**config.mk**
```make
export PLATFORM = asap7
export DESIGN_NAME = uart_rx_fifo_ctrl
export DESIGN_NICKNAME = d
export VERILOG_FILES = /design/src/rtl/uart_rx_fifo_ctrl.sv
export SDC_FILE = /design/constraint.sdc
export NUM_CORES = 1
export LEC_CHECK = 0
export BUFFER_PORTS_ARGS = -buffer_cell BUFx2_ASAP7_75t_R
export CAP_MARGIN = 15
export CORE_MARGIN = 1.2
export CORE_UTILIZATION = 50
export CORNER = BC
export CTS_BUF_LIST = BUFx2_ASAP7_75t_R
export CTS_CLUSTER_DIAMETER = 25
export DETAILED_ROUTE_END_ITERATION = 10
export PLACE_DENSITY = 0.76
export RECOVER_POWER = 50
export SYNTH_ARGS = -nofsm -noshare
export SYNTH_HDL_FRONTEND = slang
export SYNTH_SLANG_ARGS = --single-unit
```
**constraint.sdc**
```tcl
# times in ps, capacitances in fF
create_clock -name i_sys_clk -period 355 [get_ports i_sys_clk]
set_input_delay 17.75 -clock i_sys_clk [delete_from_list [all_inputs] [get_ports i_sys_clk]]
set_output_delay 17.75 -clock i_sys_clk [all_outputs]
set_load 0.5 [all_outputs]
```
**src/rtl/uart_rx_fifo_ctrl.sv**
```systemverilog
// Receive-side buffer between the UART receiver and the host register file.
// Bytes are queued in a DEPTH-entry FIFO (16550 mode) or in a single
// holding register (16450 mode). The block flags overruns, raises a
// trigger-level interrupt and raises a character-timeout interrupt when
// data sits unread while the line is idle.
//
// Handshake: i_rx_flag is a one-cycle strobe that qualifies i_rx_data;
// i_rd is a one-cycle pop strobe that takes the head byte shown on
// o_rd_data (first-word-fall-through) and is ignored when empty. Neither
// side can be back-pressured; a write with no room is reported through
// o_overrun.
module uart_rx_fifo_ctrl #(
  parameter int DEPTH   = 16,
  parameter int TO_BITS = 40
) (
  input  logic                     i_sys_clk,
  input  logic                     i_sys_rst,
  input  logic [7:0]               i_rx_data,
  input  logic                     i_rx_flag,
  input  logic                     i_fifo_en,
  input  logic                     i_fifo_clr,
  input  logic [1:0]               i_trig_lvl,
  input  logic [19:0]              i_bit_period,
  input  logic                     i_rd,
  input  logic                     i_ovr_clr,
  output logic [7:0]               o_rd_data,
  output logic [$clog2(DEPTH):0]   o_count,
  output logic                     o_data_ready,
  output logic                     o_overrun,
  output logic                     o_trig_irq,
  output logic                     o_timeout_irq,
  output logic [0:0]               o_dbg_to_state
);

  localparam int AW = $clog2(DEPTH);
  localparam int CW = AW + 1;
  localparam int BW = $clog2(TO_BITS + 1);

  localparam logic [0:0] ST_IDLE  = 1'b0;
  localparam logic [0:0] ST_COUNT = 1'b1;

  logic [7:0]    mem [DEPTH];
  logic [AW-1:0] wr_ptr;
  logic [AW-1:0] rd_ptr;
  logic [CW-1:0] count;
  logic [CW-1:0] count_nxt;
  logic          mode_q;
  logic          overrun_q;
  logic          trig_q;

  logic [0:0]    to_state;
  logic [19:0]   cyc_cnt;
  logic [BW-1:0] bit_cnt;
  logic          to_irq_q;

  logic          flush;
  logic [CW-1:0] cap;
  logic          do_rd;
  logic          has_room;
  logic          do_wr;
  logic          ovr_evt;
  logic          hold_ovw;
  logic [CW-1:0] thr;
  logic [19:0]   period_eff;

  // Per-edge decisions: flush beats everything, a pop frees a slot before
  // the write is judged, and a write with no room becomes an overrun.
  always_comb begin
    flush      = i_fifo_clr || (i_fifo_en != mode_q);
    cap        = mode_q ? CW'(DEPTH) : CW'(1);
    do_rd      = !flush && i_rd && (count != '0);
    has_room   = (count < cap) || do_rd;
    do_wr      = !flush && i_rx_flag && has_room;
    ovr_evt    = !flush && i_rx_flag && !has_room;
    hold_ovw   = ovr_evt && !mode_q;
    period_eff = (i_bit_period < 20'd2) ? 20'd2 : i_bit_period;
    count_nxt  = count;
    if (flush) begin
      count_nxt = '0;
    end else if (do_wr && !do_rd) begin
      count_nxt = count + CW'(1);
    end else if (!do_wr && do_rd) begin
      count_nxt = count - CW'(1);
    end
    case (i_trig_lvl)
      2'd0:    thr = CW'(1);
      2'd1:    thr = CW'(4);
      2'd2:    thr = CW'(8);
      default: thr = CW'(14);
    endcase
  end

  // Storage array; holding-mode overrun replaces the single stored byte.
  always_ff @(posedge i_sys_clk) begin
    if (!i_sys_rst) begin
      if (do_wr) begin
        mem[wr_ptr] <= i_rx_data;
      end else if (hold_ovw) begin
        mem[rd_ptr] <= i_rx_data;
      end
    end
  end

  // Pointers, occupancy and the registered mode copy used for change detection.
  always_ff @(posedge i_sys_clk) begin
    if (i_sys_rst) begin
      wr_ptr <= '0;
      rd_ptr <= '0;
      count  <= '0;
      mode_q <= i_fifo_en;
    end else begin
      mode_q <= i_fifo_en;
      count  <= count_nxt;
      if (flush) begin
        wr_ptr <= '0;
        rd_ptr <= '0;
      end else begin
        if (do_wr) wr_ptr <= wr_ptr + AW'(1);
        if (do_rd) rd_ptr <= rd_ptr + AW'(1);
      end
    end
  end

  // Sticky overrun; a new overrun on the same edge outranks the clear.
  always_ff @(posedge i_sys_clk) begin
    if (i_sys_rst) begin
      overrun_q <= 1'b0;
    end else if (ovr_evt) begin
      overrun_q <= 1'b1;
    end else if (i_ovr_clr) begin
      overrun_q <= 1'b0;
    end
  end

  // Trigger interrupt registered from next occupancy so outputs stay registered.
  always_ff @(posedge i_sys_clk) begin
    if (i_sys_rst) begin
      trig_q <= 1'b0;
    end else begin
      trig_q <= i_fifo_en && (count_nxt >= thr);
    end
  end

  // Character-timeout machine: counts idle bit periods while data is held.
  always_ff @(posedge i_sys_clk) begin
    if (i_sys_rst) begin
      to_state <= ST_IDLE;
      cyc_cnt  <= '0;
      bit_cnt  <= '0;
      to_irq_q <= 1'b0;
    end else if (flush || (count_nxt == '0)) begin
      to_state <= ST_IDLE;
      cyc_cnt  <= '0;
      bit_cnt  <= '0;
      to_irq_q <= 1'b0;
    end else if (do_wr || do_rd || (to_state == ST_IDLE)) begin
      // Activity (or first sight of data) restarts the idle measurement.
      to_state <= ST_COUNT;
      cyc_cnt  <= '0;
      bit_cnt  <= '0;
      to_irq_q <= 1'b0;
    end else if (bit_cnt != BW'(TO_BITS)) begin
      // Counters hold once the limit is reached, keeping the flag set.
      if (cyc_cnt >= period_eff - 20'd1) begin
        cyc_cnt <= '0;
        bit_cnt <= bit_cnt + BW'(1);
        if (bit_cnt + BW'(1) == BW'(TO_BITS)) begin
          to_irq_q <= 1'b1;
        end
      end else begin
        cyc_cnt <= cyc_cnt + 20'd1;
      end
    end
  end

  assign o_rd_data      = (count != '0) ? mem[rd_ptr] : 8'h00;
  assign o_count        = count;
  assign o_data_ready   = (count != '0);
  assign o_overrun      = overrun_q;
  assign o_trig_irq     = trig_q;
  assign o_timeout_irq  = to_irq_q;
  assign o_dbg_to_state = to_state;

endmodule

```
==> results of run 1 <==
-- routing by layer --
| metal | vias to the layer above | share of wire [%] |
|---|---|---|
| M7 | - | 0 |
| M3 | 450 | 49 |
| M5 | 2 | 1.7 |
| M2 | 5163 | 40 |
| M6 | 0 | 0.039 |
| M1 | 3887 | - |
| M4 | 42 | 9.4 |
-- metrics by stage --
step	instances	util [%]	hold WS, ps	area, sq um	setup WS, ps
final	1305	54.74	5.970	146.5	22.52
after global routing	1305	54.74	1.459	146.5	14.36
after CTS	1305	54.76	2.076	146.6	23.11
after detailed placement	1235	52.70	24.74	141.1	16.59
after global placement	1235	52.70	24.43	141.1	20.83
after floorplan	1123	-	8.552	137.8	3.724
-- power by group through the flow --
stage | Clock (mW) | Sequential [mW] | Combinational (mW)
final | 0.377 | 0.772 | 0.134
after CTS | 0.381 | 0.771 | 0.134
after detailed placement | 0 | 0.801 | 0.124
after global routing | 0.402 | 0.773 | 0.139
after floorplan | 0 | 0.801 | 0.0985
after global placement | 0 | 0.801 | 0.123
-- area by class of cell --
type                    count  area (sq um)
clock inverters            12         1.283
fillers                  1348         121.1
multi-input cells         760         76.05
clock buffers              19         1.385
flip-flops and latches    176         51.35
inverters                 110         4.811
well taps                 120         3.499
repair buffers            108         8.165
-- sequential cells by signal, indices dropped and copies added, names as in the netlist, named ones only --
signal / cells
cyc_cnt: 20
rd_ptr: 4
bit_cnt: 6
o_timeout_irq: 1
mem: 128
o_count: 5
o_overrun: 1
wr_ptr: 4
o_trig_irq: 1
o_dbg_to_state: 1
mode_q: 1
-- synth_stat cells, types with 3 or more instances --
library cell,count
AO32x1,3
DFFHQNx1,176
XNOR2x2,12
NAND2x1,179
AOI21x1,7
OR5x1,6
NOR3x1,4
AOI211x1,3
OA21x2,103
MAJx2,3
AO22x1,3
OR2x2,25
AND3x1,55
NOR2x1,56
BUFx2,76
OAI22x1,3
OA22x2,6
AND2x2,28
OAI21x1,19
INVx1,110
AND4x1,3
OA211x2,74
AO221x1,3
AND5x1,3
OR4x1,16
XOR2x2,15
AO21x1,64
OR3x1,57
-- worst reg2reg max path, stage delays in order, from the launching register on --
cell,delay [ps]
DFFHQNx1,42
AND2x2,18
AND5x2,22
OR5x1,44
OR5x1,35
OR4x1,36
OR3x1,31
OR3x1,33
OR4x1,39
XNOR2x1,13
AND2x4,16
-- how the worst max path moves through the flow --
stage,slack [ps],endpoint,start
6_report,23,cyc_cnt[18],bit_cnt[0]
2_1_floorplan,4,cyc_cnt[18],bit_cnt[0]
4_1_cts,23,cyc_cnt[18],bit_cnt[0]
3_5_place_dp,17,cyc_cnt[4],i_bit_period[4]
5_1_grt,14,cyc_cnt[19],bit_cnt[3]
3_3_place_gp,21,cyc_cnt[9],i_bit_period[4]
-- cell families (layout without fill, tap and decap cells) --
group                    after synthesis  count (layout)  share of synthesized area [%]
AO/OA/AOI/OAI                        294             294                          23.17
XOR/XNOR                              28              28                          3.269
adder cells (fa/ha/maj)                3               3                         0.2857
buffers and inverters                187             249                          7.575
flip-flops                           176             176                          37.24
AND/OR/NAND/NOR                      435             435                          28.46
-- timing repair --
action | in CTS | in global routing
hold endpoints to repair | 137 | 0
hold buffers | 39 | 0
resized for setup | 0 | 0
==> results.md, run 1 <==
- Status: finished, final reports clean
- Netlist cell types: 38
- Routed wl M3: between 1000 and 1500 um
- Net Switching: around 350 uW
- R2R cell count: 10
- CTS Root Cell: BUFx2
- M2 usage: between 20 and 25%
- Final setup fails: 0
- Wirelength, routed: between 2000 and 3000 um
- Asr flop ratio synth: 0%
- CP peak stage delay: roughly 43 ps
- Synth top area cells: DFFHQNx1 (37%), NAND2x1 (11%), OA21x2 (7.6%), OA211x2 (6.3%), AO21x1 (4.1%)
- 1st-iter DRT viols: 252
- Crit path depth: 10
- Clock sinks: 176
- Pwr dens: approximately 8800 nW/um^2
- Vias in the first global route: about 8600
- Yosys warning total: 1
- # H-tree levels: 4
- CP required: a little over 400 ps
- Via/cell ratio: approximately 7.3
- RSZ-0062 raised after global routing: no
- Cell-by-cell trace of the critical path: AND2x2, AND5x2, OR5x1, OR5x1, OR4x1, OR3x1, OR3x1, OR4x1, XNOR2x1, AND2x4
- Post-DP HPWL: about 1700 um
- I/O Pins: 55
- Syn Area/Cell: 0.1227 sq um
- Worst clock skew: between 6 and 7 ps
- Critical path class: reg2reg
- Crit share post-route: 93.66%
- Final TNS setup: 0 ps
- Power share of the combinational group: between 10% and 20%
- First-pass GRT wire length: about 4200 um
- Post-DR wirelength/cell: 1.978 um
- Most frequent cells in the layout: NAND2x1 (179), DFFHQNx1 (175), BUFx2 (115)
- CP arrival: a little under 400 ps
- Netlist Area Pre-Place: 137.8 sq um
- Clock latency on the worst-skew pair: 65 ps
- Full die area: 361.0 sq um
- Slew HR: between 50% and 60%
- CORE AREA: approximately 270 sq um
- Final net count: 1210
- Yosys reg bits: about 180
- Buffer and inverter count on the worst path: 0
- Grt M3 use: between 10% and 20%
- Startpoint Class: register
- Critical path fanouts, max: 5
- Synthesized Nets: ~1200
- Reg2reg end: cyc_cnt[18]
- Fin. max-slew vios: 0
- Initial Util: between 50% and 60%
- Total gr overflow: 0
- Syn Inst Count: roughly 1100
- Post-CTS Setup Inserts: 0
- Share of layout cells above drive strength 1: a little over a third
- Worst Tran Pin Value: between 150 and 200 ps
- Hold EP: mem[13][2]
- Drt first pass iters: 4
- Fmax: about 3000 MHz
- Worst hold start: i_rx_data[2]
- Most common cell after layout, fill and taps aside: NAND2x1
- Final Hold Fails: 0
- Leakage: between 100 and 150 nW
- Cell-internal power: 932.8 uW
- Antenna diode count: 0
- DRC: 0
- CP delay by family, top: simple AND/OR/NAND/NOR gates
- Synth area leader: DFFHQNx1
- Pin count of the biggest net entering global routing: 47
- Routed via count: ~9500
- Crit path time final: approximately 330 ps
- Clock Path Buffers: 2
- TritonCTS Buffers: 17
- Area delta synth->final: 6.338%
- GR Util All Layers: between 8 and 9%
- Sw Ratio: approximately 27%
- Clock-pin transition on the worst setup and hold timing paths: between 30 and 40 ps
- M2 wire length: about 1000 um
- Sequential-to-total area share from yosys stat: roughly 37%
- Sequential group share of total power: 60.2%
- Share of the synthesized area in the top cell type: between 30 and 40%
- Top Usage Layer GRT: M2
- Post-synth top flop: DFFHQNx1
- Worst path slowest cell: OR5x1
- Pwr Total: 1.283 mW
- Die span in y: 19.00 um
- Origin of the critical flop-to-flop path: bit_cnt[0]
- GR Layer Usage M4: between 2 and 2.5%
- Die W: about 19 um
- Worst Hold Depth: 5
- Worst R2R Setup Slack: 23 ps
- Worst VDD drop: approximately 5200 uV
- Max_cap viols: 0
- Min-Delay Path Class: in2reg
- Detail Route Antenna Nets: 0
- Routability Congestion: 0.5490
- M4 wire len: 243 um
- Clock Power Share: between 20% and 30%
- CTS tree: built
- # rows: 60
- Crit end category: register
- Number of port buffers: 54
Note: power is estimated with default switching activity, not from simulation.
==> run 2: changes to the inputs <==
- PLACE_DENSITY: 0.76 -> 0.73
- clock period: 355 -> 323 ps (I/O delays scaled with it)
==> run 2 against run 1 <==
Cell area up 3.8%. Sequential cell count unchanged. Via count up 2.7%. Non-clock buffer count up 33. Combinational power up 14%. Die area unchanged. Critical endpoint is now cyc_cnt[19]. Highest routed layer is now M5.
==> results.md, run 2 (synthesis gave the netlist of run 1 again) <==
- Pin count of the biggest net entering global routing: 33 (was 47)
- Worst Tran Pin Value: 100.5 ps (was 151.8 ps)
- Clock Path Buffers: 2 (unchanged)
- Slew HR: 68.60% (was 52.56%)
- Crit path time final: 310.1 ps (was 332.5 ps)
- Placed insts: 1260 (was 1235)
- First-pass GRT wire length: 4166 um (was 4151 um)
- Worst clock skew: 7.257 ps (was 6.798 ps)
- Max reg flops: 128 (unchanged)
- R2R cell count: 10 (unchanged)
- Leakage: 104.9 nW (was 100.4 nW)
- Antenna diode count: 0 (unchanged)
- Critical path fanouts, max: 5 (unchanged)
- # H-tree levels: 4 (unchanged)
- Fmax: 3224 MHz (was 3008 MHz)
- CORE AREA: 267.7 sq um (unchanged)
- TritonCTS Buffers: 17 (unchanged)
- GR Util All Layers: 8.690% (was 8.667%)
- Area occupied by registers: 51.37 sq um (was 51.35 sq um)
- Die W: 19.00 um (unchanged)
- Final Hold Fails: 0 (unchanged)
- Worst path slowest cell: DFFHQNx1 (was OR5x1)
- Critical path class: reg2reg (unchanged)
- CTS Root Cell: BUFx2 (unchanged)
- Buffer and inverter count on the worst path: 1 (was 0)
- Die span in y: 19.00 um (unchanged)
- Number of port buffers: 54 (unchanged)
- RSZ-0062 raised after global routing: no (unchanged)
- Detail Route Antenna Nets: 0 (unchanged)
- Clock latency on the worst-skew pair: 66 ps (was 65 ps)
- Crit path depth: 10 (unchanged)
- Min-Delay Path Class: in2reg (unchanged)
- Area occupied by multi-input gates: 76.34 sq um (was 76.05 sq um)
- CP arrival: 366 ps (was 389 ps)
- Clock sinks: 176 (unchanged)
- DRC: 0 (unchanged)
- Routed via count: 9804 (was 9544)
- Largest reg by FF count: mem (unchanged)
- Worst R2R Setup Slack: 13 ps (was 23 ps)
- Number of fill cells in the layout: 1436 (was 1348)
- Total gr overflow: 0 (unchanged)
- Area delta synth->final: 10.34% (was 6.338%)
- Status: finished, final reports clean (unchanged)
- Pwr dens: 10050 nW/um^2 (was 8752 nW/um^2)
- Routability Congestion: 0.5483 (was 0.5490)
- Initial Util: 51.48% (unchanged)
- Share of layout cells above drive strength 1: 37.05% (was 34.85%)
- Via/cell ratio: 7.316 (was 7.313)
- Startpoint Class: register (unchanged)
- I/O Pins: 55 (unchanged)
- 1st-iter DRT viols: 232 (was 252)
- CTS tree: built (unchanged)
- Post-DR wirelength/cell: 1.978 um (about the same)
- Drt first pass iters: 4 (unchanged)
- Final setup fails: 0 (unchanged)
- Worst VDD drop: 3975 uV (was 5241 uV)
- CP delay by family, top: simple AND/OR/NAND/NOR gates (unchanged)
- Wirelength, routed: 2651 um (was 2581 um)
- CP peak stage delay: 51 ps (was 43 ps)
- Post-DP HPWL: 1726 um (was 1700 um)
- Fin. max-slew vios: 0 (unchanged)
- Max_cap viols: 0 (unchanged)
- Most frequent cells in the layout: NAND2x1 (179), DFFHQNx1 (174), BUFx2 (127) (was NAND2x1 (179), DFFHQNx1 (175), BUFx2 (115))
- Clock-pin transition on the worst setup and hold timing paths: 42 ps (was 34 ps)
- Full die area: 361.0 sq um (unchanged)
- Crit share post-route: 96.02% (was 93.66%)
- Worst Hold Depth: 6 (was 5)
- Cell-by-cell trace of the critical path: INVx1, AND5x2, OR5x1, OR5x1, OR4x1, OR3x1, OR3x1, OR4x1, OAI21x1, AND2x2 (was AND2x2, AND5x2, OR5x1, OR5x1, OR4x1, OR3x1, OR3x1, OR4x1, XNOR2x1, AND2x4)
- Most common cell after layout, fill and taps aside: NAND2x1 (unchanged)
- Crit end category: register (unchanged)
- Vias in the first global route: 8793 (was 8577)
- CP required: 379 ps (was 412 ps)
- Final net count: 1244 (was 1210)
- # rows: 60 (unchanged)
- Pwr Total: 1.528 mW (was 1.283 mW)
- Registers with the most flip-flops: mem x128, cyc_cnt x20, bit_cnt x6 (unchanged)
- Finished Layout Cells: 1340 (was 1305)
## run 2: cell count changes in the layout (fill, tap and decap cells not counted), sizes merged
cell and change:
BUF +31, CKINVDC +8, INV -5, OA21 +1
## run 2: routing by layer
metal  vias up  track usage [%]  wire, um  part of all wire (%)
M7           -                0         0                     0
M3         432            17.93      1327                    50
M2        5352            20.40      1064                    40
M6           0                0         0                     0
M1        3958                -         -                     -
M4          62            1.531       186                   7.0
M5           0            2.361        72                   2.7
## run 2: stage by stage
step | setup slack [ps] | cell area (sq um) | setup TNS, ps | hold slack [ps] | util, %
2_1_floorplan | -14.04 | 138.0 | -32.06 | 6.952 | -
3_3_place_gp | 9.111 | 143.5 | 0 | 22.25 | 53.59
3_5_place_dp | 8.230 | 143.5 | 0 | 22.11 | 53.59
4_1_cts | 5.152 | 151.3 | 0 | 0.4370 | 56.52
5_1_grt | 2.170 | 152.1 | 0 | 2.556 | 56.80
6_report | 12.86 | 152.1 | 0 | 6.305 | 56.80
## run 2: final cells by class
type | count | area share, %
Timing Repair Buffer | 141 | 7.172
Multi-Input combinational cell | 761 | 50.21
Clock inverter | 15 | 2.551
Clock buffer | 17 | 0.8150
Sequential cell | 176 | 33.78
Inverter | 110 | 3.174
Tap cell | 120 | 2.301
## run 2: tightest hold or removal path: cells and delay by family
| kind | cells | cell delay, ps |
|---|---|---|
| and+or+nand+nor | 2 | 25 |
| buffers and inverters | 4 | 46 |
## run 2: final timing paths
path,start,endpoint
setup / recovery,bit_cnt[5],cyc_cnt[19]
setup reg to reg,bit_cnt[5],cyc_cnt[19]
hold reg to reg,mem[15][2],mem[15][2]
hold / removal,i_fifo_clr,o_count[4]
## run 2: report_power, final
part / total, mW / switching (mW) / internal (mW)
clock network: 0.525 / 0.384 / 0.142
logic: 0.153 / 0.0666 / 0.0863
registers: 0.850 / 0.0112 / 0.839
total: 1.53 / 0.461 / 1.07
## run 2: repair_timing
| item | 4_1_cts | 5_1_grt |
|---|---|---|
| hold buffers | 37 | 9 |
| gates resized for setup | 1 | 0 |
| setup buffers | 0 | 1 |
| setup endpoints to repair | 3 | 19 |
| gates cloned | 0 | 1 |
| endpoints found under the hold margin | 139 | 19 |
| pin swaps | 0 | 0 |
==> run 3: changes to the inputs <==
--- a/constraint.sdc
+++ b/constraint.sdc
@@ -3,3 +3,3 @@
 set_input_delay 16.15 -clock i_sys_clk [delete_from_list [all_inputs] [get_ports i_sys_clk]]
 set_output_delay 16.15 -clock i_sys_clk [all_outputs]
-set_load 0.5 [all_outputs]
+set_load 1 [all_outputs]
==> run 3 against run 2 <==
Utilization is 0.52 points lower. Worst setup slack better by 1.4 ps. First-iteration DRC count is 4.7% lower. Total power is 3.2% lower. Via count decreased by 0.95%. Clock power decreased by 8.8%. Critical path depth up 1. Final cell count shrank 0.37%. Largest cell class unchanged.
==> results.md, run 3 (synthesis gave the netlist of run 1 again) <==
- Status: finished, final reports clean (unchanged)
- First-pass GRT wire length: 4141 um (was 4166 um)
- Crit end category: register (unchanged)
- Antenna diode count: 0 (unchanged)
- Crit path time final: 308.8 ps (was 310.1 ps)
- Most common cell after layout, fill and taps aside: NAND2x1 (unchanged)
- Max_cap viols: 0 (unchanged)
- I/O Pins: 55 (unchanged)
- Min-Delay Path Class: in2reg (unchanged)
- Slew HR: 67.86% (was 68.60%)
- Final setup fails: 0 (unchanged)
- Critical path class: reg2reg (unchanged)
- Clock Path Buffers: 2 (unchanged)
- Pin count of the biggest net entering global routing: 33 (unchanged)
- Vias in the first global route: 8690 (was 8793)
- Final net count: 1239 (was 1244)
- Number of fill cells in the layout: 1458 (was 1436)
- Drt first pass iters: 4 (unchanged)
- 1st-iter DRT viols: 221 (was 232)
- Worst clock skew: 5.900 ps (was 7.257 ps)
- RSZ-0062 raised after global routing: no (unchanged)
- CTS tree: built (unchanged)
- Initial Util: 51.48% (unchanged)
- Crit share post-route: 95.60% (was 96.02%)
- Registers with the most flip-flops: mem x128, cyc_cnt x20, bit_cnt x6 (unchanged)
- Fmax: 3239 MHz (was 3224 MHz)
- Worst VDD drop: 3737 uV (was 3975 uV)
- CP required: 377 ps (was 379 ps)
- Leakage: 104.6 nW (was 104.9 nW)
- Total gr overflow: 0 (unchanged)
- Full die area: 361.0 sq um (unchanged)
- Largest reg by FF count: mem (unchanged)
- Finished Cell Area: 150.7 sq um (was 152.1 sq um)
- Placed insts: 1261 (was 1260)
- Worst path slowest cell: DFFHQNx1 (unchanged)
- Area delta synth->final: 9.321% (was 10.34%)
- Final Hold Fails: 0 (unchanged)
- Pwr dens: 9819 nW/um^2 (was 10050 nW/um^2)
- Share of layout cells above drive strength 1: 36.79% (was 37.05%)
- # rows: 60 (unchanged)
- Worst Tran Pin Value: 102.8 ps (was 100.5 ps)
- CORE AREA: 267.7 sq um (unchanged)
- Fin. max-slew vios: 0 (unchanged)
- CP arrival: 363 ps (was 366 ps)
- # H-tree levels: 4 (unchanged)
- Post-DP Area: 143.7 sq um (was 143.5 sq um)
- Number of port buffers: 54 (unchanged)
- Post-layout util: 56.28% (was 56.80%)
- DRC: 0 (unchanged)
- Wirelength, routed: 2629 um (was 2651 um)
- Finished Layout Cells: 1335 (was 1340)
- Clock latency on the worst-skew pair: 65 ps (was 66 ps)
- Clock sinks: 176 (unchanged)
- Post-DP HPWL: 1744 um (was 1726 um)
- CP peak stage delay: 54 ps (was 51 ps)
- TritonCTS Buffers: 17 (unchanged)
- Detail Route Antenna Nets: 0 (unchanged)
- Critical path fanouts, max: 8 (was 5)
- Max reg flops: 128 (unchanged)
- Via/cell ratio: 7.274 (was 7.316)
- Die span in y: 19.00 um (unchanged)
- GR Util All Layers: 8.678% (was 8.690%)
- Most frequent cells in the layout: NAND2x1 (179), DFFHQNx1 (174), BUFx2 (124) (was NAND2x1 (179), DFFHQNx1 (174), BUFx2 (127))
- Cell-by-cell trace of the critical path: AND5x1, OR4x2, OR2x2, NAND2x1, AND3x1, OA21x2, OR5x1, AND5x2, BUFx2, AND4x1, AO22x1 (was INVx1, AND5x2, OR5x1, OR5x1, OR4x1, OR3x1, OR3x1, OR4x1, OAI21x1, AND2x2)
- Routed via count: 9711 (was 9804)
- Clock-pin transition on the worst setup and hold timing paths: 40 ps (was 42 ps)
- Die W: 19.00 um (unchanged)
- Startpoint Class: register (unchanged)
- CTS Root Cell: BUFx2 (unchanged)
- Routability Congestion: 0.5491 (was 0.5483)
- Post-DR wirelength/cell: 1.969 um (was 1.978 um)
==> run 3: cell count changes in the layout (fill, tap and decap cells not counted), sizes merged <==
cell / delta
BUF: -4
CKINVDC: -4
INV: +3
==> run 3: layout make-up <==
type	count	area (sq um)	share of cell area (%)
Multi-Input combinational cell	761	76.34	50.67
Sequential cell	176	51.37	34.09
Clock buffer	18	1.312	0.8710
Inverter	110	4.826	3.203
Timing Repair Buffer	136	10.64	7.065
Tap cell	120	3.499	2.323
Clock inverter	14	2.668	1.771
==> run 3: repair_timing <==
action,in CTS,in global routing
resized for setup,1,0
setup buffers,0,1
hold endpoints to repair,137,5
hold buffers,38,2
cloned,0,1
setup endpoints to repair,2,17
pin swaps,0,0
==> run 3: where the power goes <==
| group | internal [mW] | switching [mW] |
|---|---|---|
| clock network | 0.127 | 0.353 |
| registers | 0.838 | 0.0112 |
| logic | 0.0850 | 0.0660 |
| total | 1.05 | 0.430 |
==> run 3: per-stage QoR <==
step	hold WS, ps	total power, mW	setup TNS (ps)	setup slack, ps
floorplan	6.952	0.9886	-32.06	-14.04
global route	0.9022	1.513	0	2.724
global placement	22.27	1.020	0	9.632
detailed placement	22.40	1.021	0	8.564
finish	5.305	1.479	0	14.22
CTS	1.952	1.481	0	5.949
==> run 3: critical path: cells and delay by family, from the launching register on <==
| kind | cells | cell delay (ps) |
|---|---|---|
| AO/OA/AOI/OAI | 2 | 35 |
| AND/OR/NAND/NOR | 8 | 187 |
| flip-flops | 1 | 54 |
| buffers and inverters | 1 | 22 |
==> run 3: final timing paths <==
kind | startpoint | to | slack [ps] | cells past startpoint
worst max-delay path | o_count[4] | o_timeout_irq | 14 | 11
worst min-delay path | i_rx_data[2] | mem[3][2] | 5 | 4
worst max register to register | o_count[4] | o_timeout_irq | 14 | 11
worst min register to register | mem[15][2] | mem[15][2] | 46 | 2
==> run 3: metal layers <==
metal | global-route usage [%] | routed length (um) | vias up
M1 | - | - | 3948
M3 | 17.99 | 1298 | 410
M2 | 20.39 | 1081 | 5287
M6 | 0 | 0 | 0
M7 | 0 | 0 | -
M4 | 1.617 | 185 | 66
M5 | 2.127 | 64 | 0
